===== src/rtl/usm_row_accumulator_pkg.sv =====
// Shared USM constants and helpers for the row accumulator.
// Optional rounding is selected with the USM_ACC_ROUND_EN macro in usm_norm_sat.
package usm_row_accumulator_pkg;

    localparam int DEFAULT_SHIFT     = 8;
    localparam int DEFAULT_OUT_WIDTH = 8;

    // Sum of cov_size unsigned values of psum_width bits never needs more bits than this.
    function automatic int acc_width(input int psum_width, input int cov_size);
        return psum_width + $clog2(cov_size);
    endfunction

    function automatic logic [63:0] saturate(input logic [63:0] value, input int unsigned width);
        logic [63:0] limit;
        limit = (width >= 64) ? '1 : ((64'd1 << width) - 64'd1);
        return (value > limit) ? limit : value;
    endfunction

endpackage


===== src/rtl/usm_row_accumulator_if.sv =====
// Partial-sum input strobe and valid/ready result bus of the row accumulator.
interface usm_row_accumulator_if
    import usm_row_accumulator_pkg::*;
#(
    parameter int OUTPUT_LENGTH = 8,
    parameter int PSUM_WIDTH    = 18,
    parameter int OUT_WIDTH     = DEFAULT_OUT_WIDTH
);
    logic                                psum_valid;
    logic [OUTPUT_LENGTH*PSUM_WIDTH-1:0] psum_vector;
    logic                                out_valid;
    logic                                out_ready;
    logic [OUTPUT_LENGTH*OUT_WIDTH-1:0]  out_pixels;

    modport master (
        output psum_valid, psum_vector, out_ready,
        input  out_valid, out_pixels
    );

    modport slave (
        input  psum_valid, psum_vector, out_ready,
        output out_valid, out_pixels
    );
endinterface


===== src/rtl/usm_row_accumulator_norm_sat.sv =====
// Combinational per-lane normalize (shift, optional round-half-up) and clamp.
// Rounding is enabled by defining USM_ACC_ROUND_EN; SHIFT = 0 always passes through.
module usm_norm_sat
    import usm_row_accumulator_pkg::*;
#(
    parameter int ACC_WIDTH = 20,
    parameter int SHIFT     = DEFAULT_SHIFT,
    parameter int OUT_WIDTH = DEFAULT_OUT_WIDTH
) (
    input  logic [ACC_WIDTH-1:0] sum,
    output logic [OUT_WIDTH-1:0] pixel
);
    // One extra bit so the rounding add cannot wrap.
    logic [ACC_WIDTH:0] shifted;

    generate
`ifdef USM_ACC_ROUND_EN
        if (SHIFT > 0) begin : g_round
            localparam logic [ACC_WIDTH:0] HALF = (ACC_WIDTH+1)'(1) << (SHIFT - 1);
            assign shifted = ({1'b0, sum} + HALF) >> SHIFT;
        end else begin : g_pass
            assign shifted = {1'b0, sum};
        end
`else
        if (SHIFT > 0) begin : g_trunc
            assign shifted = {1'b0, sum} >> SHIFT;
        end else begin : g_pass
            assign shifted = {1'b0, sum};
        end
`endif
    endgenerate

    assign pixel = OUT_WIDTH'(saturate(64'(shifted), OUT_WIDTH));

endmodule


===== src/rtl/usm_row_accumulator.sv =====
// Vertical reduction of COV_SIZE row partial sums per lane into normalized pixels,
// presented on a single-entry valid/ready buffer; rounding via USM_ACC_ROUND_EN.
module usm_row_accumulator
    import usm_row_accumulator_pkg::*;
#(
    parameter int OUTPUT_LENGTH = 8,
    parameter int COV_SIZE      = 3,
    parameter int PSUM_WIDTH    = 18,
    parameter int SHIFT         = DEFAULT_SHIFT,
    parameter int OUT_WIDTH     = DEFAULT_OUT_WIDTH
) (
    input  logic                          clk,
    input  logic                          rst_n,
    input  logic                          clear,
    usm_row_accumulator_if.slave          bus,
    output logic [$clog2(COV_SIZE)-1:0]   row_cnt,
    output logic                          ovf_err
);
    localparam int ACC_WIDTH = acc_width(PSUM_WIDTH, COV_SIZE);
    localparam int CNT_WIDTH = $clog2(COV_SIZE);
    localparam logic [CNT_WIDTH-1:0] LAST_ROW = CNT_WIDTH'(COV_SIZE - 1);

    logic [ACC_WIDTH-1:0]               acc       [OUTPUT_LENGTH];
    logic [ACC_WIDTH-1:0]               psum_lane [OUTPUT_LENGTH];
    logic [ACC_WIDTH-1:0]               sum_lane  [OUTPUT_LENGTH];
    logic [OUTPUT_LENGTH*OUT_WIDTH-1:0] result;
    logic [OUTPUT_LENGTH*OUT_WIDTH-1:0] out_pixels;
    logic                               out_valid;

    logic take_row;
    logic last_row;
    logic complete;
    logic accept;
    logic load;

    // The upstream convolver cannot stall, so clear simply drops a coincident row.
    assign take_row = bus.psum_valid & ~clear;
    assign last_row = (row_cnt == LAST_ROW);
    assign complete = take_row & last_row;
    assign accept   = out_valid & bus.out_ready;
    assign load     = complete & (~out_valid | bus.out_ready);

    generate
        for (genvar i = 0; i < OUTPUT_LENGTH; i++) begin : g_lane
            assign psum_lane[i] = ACC_WIDTH'(bus.psum_vector[i*PSUM_WIDTH +: PSUM_WIDTH]);
            // Only read on the last row, when acc[i] always holds the earlier rows.
            assign sum_lane[i]  = acc[i] + psum_lane[i];

            usm_norm_sat #(
                .ACC_WIDTH (ACC_WIDTH),
                .SHIFT     (SHIFT),
                .OUT_WIDTH (OUT_WIDTH)
            ) u_norm_sat (
                .sum   (sum_lane[i]),
                .pixel (result[i*OUT_WIDTH +: OUT_WIDTH])
            );
        end
    endgenerate

    // NOTE: sequential state uses non-blocking assignments so every register samples
    // pre-edge values regardless of statement order.
    always_ff @(posedge clk) begin
        if (!rst_n) begin
            row_cnt    <= '0;
            ovf_err    <= 1'b0;
            out_valid  <= 1'b0;
            out_pixels <= '0;
            // NOTE: the accumulator array is reset too, so no stale partial rows
            // survive a reset even though row_cnt == 0 would mask them.
            for (int i = 0; i < OUTPUT_LENGTH; i++) begin
                acc[i] <= '0;
            end
        end else begin
            if (clear) begin
                row_cnt <= '0;
                ovf_err <= 1'b0;
            end else if (bus.psum_valid) begin
                if (last_row) begin
                    row_cnt <= '0;
                    if (!load) begin
                        ovf_err <= 1'b1;
                    end
                end else begin
                    row_cnt <= row_cnt + CNT_WIDTH'(1);
                    for (int i = 0; i < OUTPUT_LENGTH; i++) begin
                        acc[i] <= ((row_cnt == '0) ? '0 : acc[i]) + psum_lane[i];
                    end
                end
            end

            // The output buffer ignores clear; only load and accept move it.
            if (load) begin
                out_valid  <= 1'b1;
                out_pixels <= result;
            end else if (accept) begin
                out_valid  <= 1'b0;
            end
        end
    end

    assign bus.out_valid  = out_valid;
    assign bus.out_pixels = out_pixels;

endmodule


===== src/flat_wrapper.sv =====
// flat-port wrapper written by rule: the top's interface ports become plain ports
module usm_row_accumulator_flat import usm_row_accumulator_pkg::*;
#(
    parameter int OUTPUT_LENGTH = 8,
    parameter int COV_SIZE      = 3,
    parameter int PSUM_WIDTH    = 18,
    parameter int SHIFT         = DEFAULT_SHIFT,
    parameter int OUT_WIDTH     = DEFAULT_OUT_WIDTH
)
  (clk, rst_n, clear, row_cnt, ovf_err, bus_psum_valid, bus_psum_vector, bus_out_ready, bus_out_valid, bus_out_pixels);
  usm_row_accumulator_if #(.OUTPUT_LENGTH(OUTPUT_LENGTH), .PSUM_WIDTH(PSUM_WIDTH), .OUT_WIDTH(OUT_WIDTH)) bus_i ();
  input  logic clk;
  input  logic rst_n;
  input  logic clear;
  output logic [$clog2(COV_SIZE)-1:0] row_cnt;
  output logic ovf_err;
  input wire logic [$bits(bus_i.psum_valid)-1:0] bus_psum_valid;
  input wire logic [$bits(bus_i.psum_vector)-1:0] bus_psum_vector;
  input wire logic [$bits(bus_i.out_ready)-1:0] bus_out_ready;
  output wire logic [$bits(bus_i.out_valid)-1:0] bus_out_valid;
  output wire logic [$bits(bus_i.out_pixels)-1:0] bus_out_pixels;
  assign bus_i.psum_valid = bus_psum_valid;
  assign bus_i.psum_vector = bus_psum_vector;
  assign bus_i.out_ready = bus_out_ready;
  assign bus_out_valid = bus_i.out_valid;
  assign bus_out_pixels = bus_i.out_pixels;
  usm_row_accumulator #(.OUTPUT_LENGTH(OUTPUT_LENGTH), .COV_SIZE(COV_SIZE), .PSUM_WIDTH(PSUM_WIDTH), .SHIFT(SHIFT), .OUT_WIDTH(OUT_WIDTH)) u_core (.clk(clk), .rst_n(rst_n), .clear(clear), .bus(bus_i), .row_cnt(row_cnt), .ovf_err(ovf_err));
endmodule

===== config.mk =====
export PLATFORM = ihp-sg13g2
export DESIGN_NAME = usm_row_accumulator_flat
export DESIGN_NICKNAME = d
export VERILOG_FILES = /design/src/rtl/usm_row_accumulator_pkg.sv /design/src/rtl/usm_row_accumulator_if.sv /design/src/rtl/usm_row_accumulator_norm_sat.sv /design/src/rtl/usm_row_accumulator.sv /design/src/flat_wrapper.sv
export SDC_FILE = /design/constraint.sdc
export NUM_CORES = 1
export LEC_CHECK = 0
export BUFFER_PORTS_ARGS = -buffer_cell sg13g2_buf_2
export CAP_MARGIN = 15
export CORE_MARGIN = 22
export CORE_UTILIZATION = 25
export CTS_CLUSTER_DIAMETER = 60
export DETAILED_ROUTE_END_ITERATION = 8
export PLACE_DENSITY = 0.5
export SYNTH_ARGS = -nofsm -noshare
export SYNTH_HDL_FRONTEND = slang
export SYNTH_SLANG_ARGS = --single-unit

===== constraint.sdc =====
create_clock -name clk -period 2.8 [get_ports clk]
set_input_delay 0.14 -clock clk [delete_from_list [all_inputs] [get_ports clk]]
set_output_delay 0.14 -clock clk [all_outputs]
set_load 0.03 [all_outputs]

==> results.yml, run 1 <==
die:
  core_mm2: 0.167
  top_level_ports: 217
  floorplan.initialDensity_pct: 25.2
  num_rows: 108
  die_x_um: 454
  die_h_um: 454
  die-area_mm2: 0.207
  taps: 0
setup_path:
  worst-setup-path-type: "input port to flop"
  arrival_ns: 2.84
  worstSetupStartpointType: "input port"
  crit_fanout: 8
  end_kind: "flop"
  required_ns: 3.01
global_routing:
  antenna_found_initial: 1
  grt_pass1_wl_um: 161000
  grt_start_max_net_pins: 17
  grt_overflow: 0
  grt_use_total_pct: 6.59
  grt_pass1_vias: 23400
placement:
  dp.final_hpwl_um: 84200
  placed_cell_area_mm2: 0.0437
  post-place-ws_ns: 0.0662
  gp_congestion: 0.514
  port_buffers: 216
detailed_routing:
  first_iter_violations: 1056
  firstDrtPassIters: 5
  routedWlPerCell_um: 27.3
  drt.antenna.violating_nets: 0
  vias_per_cell: 5.97
  vias: 23300
  wirelength_um: 107000
  drc_errors: 0
timing:
  hold_viol: 0
  finalWorstSetupSlack_ns: 0.173
  max_freq_mhz: 381
  post-route-period-util_pct: 93.8
  layout_min_cycle_time_ns: 2.63
  skew_ns: 0.0152
  setup_violations: 0
  slew_headroom_pct: 82.2
  worst_pin_slew_ns: 0.447
  drv_fanout: 1
  drv_slew: 0
logic_synthesis:
  synth_ff_type: "dfrbpq_1"
  synth_cell_type_count: 39
  ys_seq_elements: 228
  synth_area_leaders: "dfrbpq_1, o21ai_1, xnor2_1, buf_1, nand2_1"
  yosysTopAreaCellShare_pct: 26.5
  syn-cell-area_mm2: 0.0421
  yosysSeqAreaShare_pct: 26.5
  synth_cells: 3459
  yosysTopAreaCell: "dfrbpq_1"
  avgSynthCellArea_um2: 12.2
  ys_warn_count: 1
job:
  maxCapViolations: 0
clock_network:
  numCtsBuffers: 75
  tritoncts: "done"
  cts_max_path_buffers: 3
  insertion_delay_ns: 0.34
  cts.clk_slew.worst_paths_ns: 0.02
  cts_sinks: 228
  htree_levels: 4
  cts_root_buffer: "buf_16"
min_path:
  min-delay-path-class: "input port to flop"
cells_and_area:
  layout_commonest_cell: "o21ai_1"
  layout-drive-gt1-share_pct: 9.55
  final_nets: 4018
  seqCellArea_mm2: 0.0112
  area_growth_pct: 16.4
  stdcell_area_mm2: 0.0490
  multi_input_area_mm2: 0.0261
  layout_common_cells: "o21ai_1, nand2_1, buf_1"
  fillers: 11600
outcome:
  status: "finished, violations left"
  violations: "max-fanout violations"
power_and_ir_drop:
  leakage_nw: 7600
  vdd_drop_max_mv: 5.51
  total_power_mw: 12.4
  power.density_mw_per_mm2: 253
## repair_timing
item                                    CTS  global route
setup buffers                             0            10
hold buffers                             63             2
hold endpoints to repair                 64             2
endpoints found under the setup margin    0            26
resized for setup                         0             2
## layout make-up
type | instances | area share (%)
antenna | 1 | 0.0111
multi-input combinational | 2628 | 53.2
tie | 228 | 3.38
clock inverter | 25 | 0.415
inverter | 126 | 1.40
clock buffer | 90 | 8.02
sequential | 228 | 22.8
timing repair buffer | 582 | 10.8
## metrics by stage
stage	utilization, %	instances	TNS (ns)	hold slack, ns
global route	29.3	3907	-0.00114	0.00114
global placement	26.1	3717	0	0.275
floorplan	-	3686	0	0.251
finish	29.3	3908	0	0.0802
detailed placement	26.1	3717	0	0.278
CTS	29.2	3895	0	0.00143
## kinds of logic (layout without fill, tap and decap cells)
kind of cell / Yosys count / count (layout) / synth area share [%]
other: 1 / 229 / 0.0172
and+or+nand+nor: 1305 / 1305 / 27.1
AOI/OAI and AO/OA: 992 / 992 / 23.3
buffers and inverters: 602 / 823 / 11.6
muxes: 5 / 5 / 0.215
xor gates and xnor gates: 326 / 326 / 11.2
DFF: 228 / 228 / 26.5
## registers in the layout (all words and copies together) (netlist names)
register / count
u_core.bus.out_valid: 1
u_core.row_cnt: 2
u_core.bus.out_pixels: 64
u_core.ovf_err: 1
u_core.acc: 160
## cells in the mapped netlist (90+ instances only)
| library cell | number |
|---|---|
| nor2_1 | 262 |
| nand2_1 | 343 |
| nand3_1 | 119 |
| inv_1 | 125 |
| o21ai_1 | 497 |
| buf_1 | 350 |
| a21o_1 | 90 |
| a21oi_1 | 269 |
| dfrbpq_1 | 228 |
| xnor2_1 | 250 |
| nor3_1 | 91 |
| and2_1 | 124 |
## worst max-delay path: stages
cell	delay [ns]
dlygate4sd3_1	0.34
buf_2	0.09
a21oi_1	0.09
o21ai_1	0.11
buf_2	0.12
a221oi_1	0.13
or3_1	0.20
a21oi_1	0.15
a21oi_2	0.12
a221oi_1	0.27
a221oi_1	0.14
nor3_1	0.22
a221oi_1	0.10
or3_1	0.18
a221oi_1	0.16
buf_1	0.20
a21oi_1	0.09
## metal layers
metal / track usage [%] / share of wire (%) / wire, um / up-vias
Metal4: 0.00402 / 1.5 / 1590 / 0
Metal2: 15.4 / 51 / 54800 / 10600
Metal1: - / - / - / 12400
Metal5: 0 / 0 / 0 / -
Metal3: 11.4 / 47 / 50300 / 277
## where the power goes
group | total [mW] | internal [mW] | switching (mW)
logic | 1.48 | 0.596 | 0.888
clock network | 6.25 | 4.53 | 1.72
registers | 4.69 | 4.58 | 0.109
total | 12.4 | 9.70 | 2.71
## worst paths after layout
kind / from / endpoint / slack (ns) / depth (start not counted)
hold / removal: bus_psum_vector[3] / u_core.acc[0][3] / 0.08 / 4
hold reg to reg: u_core.acc[0][132] / u_core.acc[0][132] / 0.28 / 2
setup / recovery: bus_psum_vector[108] / u_core.bus.out_pixels[52] / 0.17 / 17
setup reg to reg: u_core.acc[0][120] / u_core.bus.out_pixels[52] / 0.21 / 15
Power figures use the tool's default switching activity.
==> inputs of run 2 (changes only) <==
CELL_PAD_IN_SITES_DETAIL_PLACEMENT = 1   (was unset)
CELL_PAD_IN_SITES_GLOBAL_PLACEMENT = 2   (was unset)
PLACE_DENSITY = 0.69   (was 0.5)
==> run 2 against run 1 <==
  * The run still ends with max-fanout violations unresolved
  * Combinational power rose by 3%
  * Design area increased by 0.66%
  * Utilization is 0.19 points higher
  * Non-clock buffer count increased by 7
  * Clock-buffer cell count up 5
  * Largest cell class unchanged
==> results.yml, run 2 (synthesis results as in run 1) <==
cells_and_area:
  biggestRegsByFlops: "u_core.acc: 160 flops, u_core.bus.out_pixels: 64 flops, u_core.row_cnt: 2 flops"
  area_growth_pct: 17.2
  n_antenna_cell: 0
  stdcell_area_mm2: 0.0493
  layout_commonest_cell: "o21ai_1"
  top_register: "u_core.acc"
  layout-drive-gt1-share_pct: 9.99
  largest_reg_flops: 160
  layout_common_cells: "o21ai_1, nand2_1, a21oi_1"
  final_nets: 4028
placement:
  placed_cell_area_mm2: 0.0437
  port_buffers: 216
  dp.final_hpwl_um: 90000
  gp_congestion: 0.512
die:
  taps: 0
  core_mm2: 0.167
  die-area_mm2: 0.207
  die_x_um: 454
  top_level_ports: 217
  floorplan.initialDensity_pct: 25.2
  die_h_um: 454
  num_rows: 108
global_routing:
  grt_overflow: 0
  grt_start_max_net_pins: 17
  grt_pass1_wl_um: 174000
  grt_use_total_pct: 7.08
  grt_pass1_vias: 25100
  antenna_found_initial: 1
clock_network:
  cts_max_path_buffers: 3
  htree_levels: 4
  tritoncts: "done"
  cts_root_buffer: "buf_16"
  cts_sinks: 228
  numCtsBuffers: 78
  cts.clk_slew.worst_paths_ns: 0.02
  insertion_delay_ns: 0.35
detailed_routing:
  wirelength_um: 114000
  drt.antenna.violating_nets: 0
  drc_errors: 0
  first_iter_violations: 889
  vias_per_cell: 5.98
  vias: 23400
  firstDrtPassIters: 4
  routedWlPerCell_um: 29.0
setup_path:
  worstSetupStartpointType: "input port"
  crit_fanout: 8
  r2r-start: "u_core.acc[0][120]"
  worstSetupStartpoint: "bus_psum_vector[126]"
  required_ns: 3.00
  arrival_ns: 2.83
  end_kind: "flop"
  worst-setup-path-type: "input port to flop"
min_path:
  hold_start: "bus_psum_vector[3]"
  min-delay-path-class: "input port to flop"
timing:
  worst_pin_slew_ns: 0.395
  holdWs_ns: 0.0903
  hold_viol: 0
  drv_fanout: 1
  setup_violations: 0
  max_freq_mhz: 380
  layout_min_cycle_time_ns: 2.63
  drv_slew: 0
  slew_headroom_pct: 84.2
  skew_ns: 0.0230
  post-route-period-util_pct: 94.1
job:
  maxCapViolations: 0
outcome:
  violations: "max-fanout violations"
  status: "finished, violations left"
power_and_ir_drop:
  leakage_nw: 7270
  power.density_mw_per_mm2: 256
  vdd_drop_max_mv: 8.79
run 2: cell count changes in the layout (fill, tap and decap cells not counted), sizes merged:
cell         before  now
dlygate4sd3      65   74
buf             607  610
inv             151  154
antennanp         1    0
run 2: where the power goes:
part / switching, mW / internal, mW
sequential: 0.114 / 4.58
combinational: 0.910 / 0.605
clock: 1.74 / 4.68
total: 2.76 / 9.87
run 2: worst paths after layout:
kind | to | slack, ns | cells past startpoint
setup reg to reg | u_core.bus.out_pixels[55] | 0.21 | 14
setup / recovery | u_core.bus.out_pixels[61] | 0.17 | 17
hold reg to reg | u_core.acc[0][151] | 0.29 | 2
hold / removal | u_core.acc[0][3] | 0.09 | 4
run 2: final cells by class:
class | count | area [um2]
repair buffers | 589 | 5470
fillers | 12600 | 118000
inverters | 126 | 693
clock inverters | 28 | 207
flip-flops and latches | 228 | 11200
tie cells | 228 | 1650
multi-input cells | 2628 | 26100
clock buffers | 95 | 4070
run 2: through the flow:
stage / util, % / worst slack (ns) / total power [mW] / instances / setup TNS, ns
floorplan: - / 0.609 / 5.84 / 3686 / 0
global placement: 26.1 / 0.0474 / 6.17 / 3705 / 0
detailed placement: 26.1 / 0.0619 / 6.18 / 3705 / 0
CTS: 29.3 / 0.0465 / 12.7 / 3891 / 0
global route: 29.5 / -0.0270 / 13.2 / 3922 / -0.112
finish: 29.5 / 0.166 / 12.6 / 3922 / 0
run 2: what timing repair did:
item,4_1_cts,5_1_grt
resized for setup,0,7
hold endpoints to repair,68,13
setup endpoints to repair,0,43
setup buffers,0,20
hold buffers,63,11
run 2: metal layers:
layer	wire (um)	vias to the layer above	global-route usage [%]	part of all wire, %
Metal5	24	-	0	0.021
Metal4	810	4	0	0.71
Metal2	60100	10800	16.4	53
Metal1	-	12500	-	-
Metal3	52700	147	12.2	46
run 2: critical path, stage by stage:
cell and delay (ns):
dlygate4sd3_1 0.36, buf_2 0.10, a21oi_1 0.11, o21ai_1 0.15, a221oi_1 0.16, buf_2 0.13
o21ai_1 0.08, and3_1 0.12, a221oi_1 0.27, o21ai_1 0.22, a21oi_1 0.15, a21o_1 0.18
xnor2_1 0.11, nand3_1 0.09, a22oi_1 0.10, buf_1 0.25, a21oi_1 0.11
==> inputs of run 3 (changes only) <==
RECOVER_POWER = 50   (was unset)
==> run 3 against run 2 <==
  * The flow still finishes with violations (max-fanout violations)
  * Sequential power hardly changed
  * Cell count is the same
  * Total power hardly changed
  * Critical endpoint unchanged
  * Largest power group unchanged
==> results.yml, run 3 (synthesis results as in run 1) <==
outcome:
  status: "finished, violations left"
  violations: "max-fanout violations"
timing:
  skew_ns: 0.0232
  finalWorstSetupSlack_ns: 0.172
  hold_viol: 0
  max_freq_mhz: 381
  setup_violations: 0
  worst_pin_slew_ns: 0.406
  slew_headroom_pct: 83.8
  drv_slew: 0
  drv_fanout: 1
  fin_setup_tns_ns: 0
  layout_min_cycle_time_ns: 2.63
  post-route-period-util_pct: 93.9
die:
  die_h_um: 454
  top_level_ports: 217
  die_x_um: 454
  die-area_mm2: 0.207
  core_mm2: 0.167
  floorplan.initialDensity_pct: 25.2
  taps: 0
  num_rows: 108
placement:
  dp.final_hpwl_um: 90000
  port_buffers: 216
  place_inst: 3705
  gp_congestion: 0.512
  post-place-ws_ns: 0.0619
setup_path:
  required_ns: 3.00
  end_kind: "flop"
  worst-path-buf-inv: 4
  crit_family: "compound AO/OA/AOI/OAI gates"
  critPathMaxStageDelay_ns: 0.36
  crit_chain: "dlygate4sd3_1 -> buf_2 -> a21oi_1 -> o21ai_1 -> a221oi_1 -> buf_2 -> o21ai_1 -> and3_1 -> a221oi_1 -> o21ai_1 -> a21oi_1 -> a21o_1 -> xnor2_1 -> nand3_1 -> a22oi_1 -> buf_1 -> a21oi_1"
  crit_fanout: 8
  worstSetupStartpointType: "input port"
  r2r-start: "u_core.acc[0][120]"
  worstSetupStartpoint: "bus_psum_vector[126]"
  arrival_ns: 2.82
  worst-setup-path-type: "input port to flop"
  ff2ff_setup_slack_ns: 0.21
  slowest_stage: "dlygate4sd3_1"
global_routing:
  grt_pass1_wl_um: 174000
  grt_pass1_vias: 25100
  grt_overflow: 0
  grt_start_max_net_pins: 17
  grt_use_total_pct: 7.08
  antenna_found_initial: 1
cells_and_area:
  layout-drive-gt1-share_pct: 8.11
  fin_cells: 3922
  postLayoutCoreUtil_pct: 29.4
  final_nets: 4028
  layout_common_cells: "o21ai_1, nand2_1, buf_1"
  biggestRegsByFlops: "u_core.acc: 160 flops, u_core.bus.out_pixels: 64 flops, u_core.row_cnt: 2 flops"
  top_register: "u_core.acc"
  largest_reg_flops: 160
  layout_commonest_cell: "o21ai_1"
  n_antenna_cell: 0
  area_growth_pct: 16.8
power_and_ir_drop:
  total_power_mw: 12.6
  switching_share_pct: 21.9
  pwr-share-seq_pct: 37.2
  power.clock.fraction_pct: 50.9
  switching_power_mw: 2.76
  vdd_drop_max_mv: 5.61
  leakage_nw: 7270
  power.density_mw_per_mm2: 257
  intPower_mw: 9.86
  combPwrFrac_pct: 12.0
clock_network:
  cts_root_buffer: "buf_16"
  numCtsBuffers: 78
  htree_levels: 4
  tritoncts: "done"
  insertion_delay_ns: 0.35
  cts_sinks: 228
  cts.clk_slew.worst_paths_ns: 0.02
  cts_max_path_buffers: 3
detailed_routing:
  wirelength_um: 114000
  vias_per_cell: 5.98
  drc_errors: 0
  routedWlPerCell_um: 29.0
  first_iter_violations: 860
  firstDrtPassIters: 4
  drt.antenna.violating_nets: 0
  vias: 23400
min_path:
  hold_start: "bus_psum_vector[3]"
  min-delay-path-class: "input port to flop"
job:
  maxCapViolations: 0
## run 3: final cells by class
cell class	instances	area (um2)
clock inverter	28	207
clock buffer	95	4070
fill	12600	118000
inverter	126	693
sequential	228	11200
tie	228	1650
timing repair buffer	589	5340
multi-input combinational	2628	26100
## run 3: stage by stage
| step | instance area [um2] | hold WS, ns |
|---|---|---|
| floorplan | 43800 | 0.251 |
| global placement | 43700 | 0.273 |
| detailed placement | 43700 | 0.283 |
| CTS | 49000 | 0.00253 |
| global route | 49200 | 0.000151 |
| finish | 49200 | 0.0911 |
## run 3: repair_timing
action,CTS,global route
setup buffers,0,20
gates resized for setup,0,7
setup endpoints to repair,0,43
hold buffers,63,11
hold endpoints to repair,68,13
## run 3: worst reg2reg max path: stages, from the launching register on
cell,delay (ns)
dfrbpq_1,0.21
a21oi_1,0.10
o21ai_1,0.19
a221oi_1,0.18
or3_1,0.20
a21oi_1,0.16
a21oi_2,0.15
a221oi_1,0.27
a221oi_1,0.15
nor3_2,0.17
a221oi_1,0.08
or3_1,0.17
a221oi_1,0.15
buf_1,0.19
a21oi_1,0.09
## run 3: worst paths after layout
path         cells past startpoint                        end
max                             17  u_core.bus.out_pixels[61]
max reg2reg                     14  u_core.bus.out_pixels[55]
min reg2reg                      2         u_core.acc[0][151]
min                              4           u_core.acc[0][3]
## run 3: per-layer routing
metal,track usage [%],part of all wire [%],wire (um),vias up
Metal5,0,0.018,21,-
Metal4,0,0.69,786,2
Metal3,12.2,46,52700,124
Metal2,16.4,53,60100,10800
Metal1,-,-,-,12500
## run 3: power by group through the flow
stage,sequential [mW],clock [mW],combinational (mW)
floorplan,4.64,0,1.20
global placement,4.73,0,1.44
detailed placement,4.73,0,1.45
CTS,4.70,6.52,1.51
global route,4.71,6.74,1.71
finish,4.70,6.43,1.51
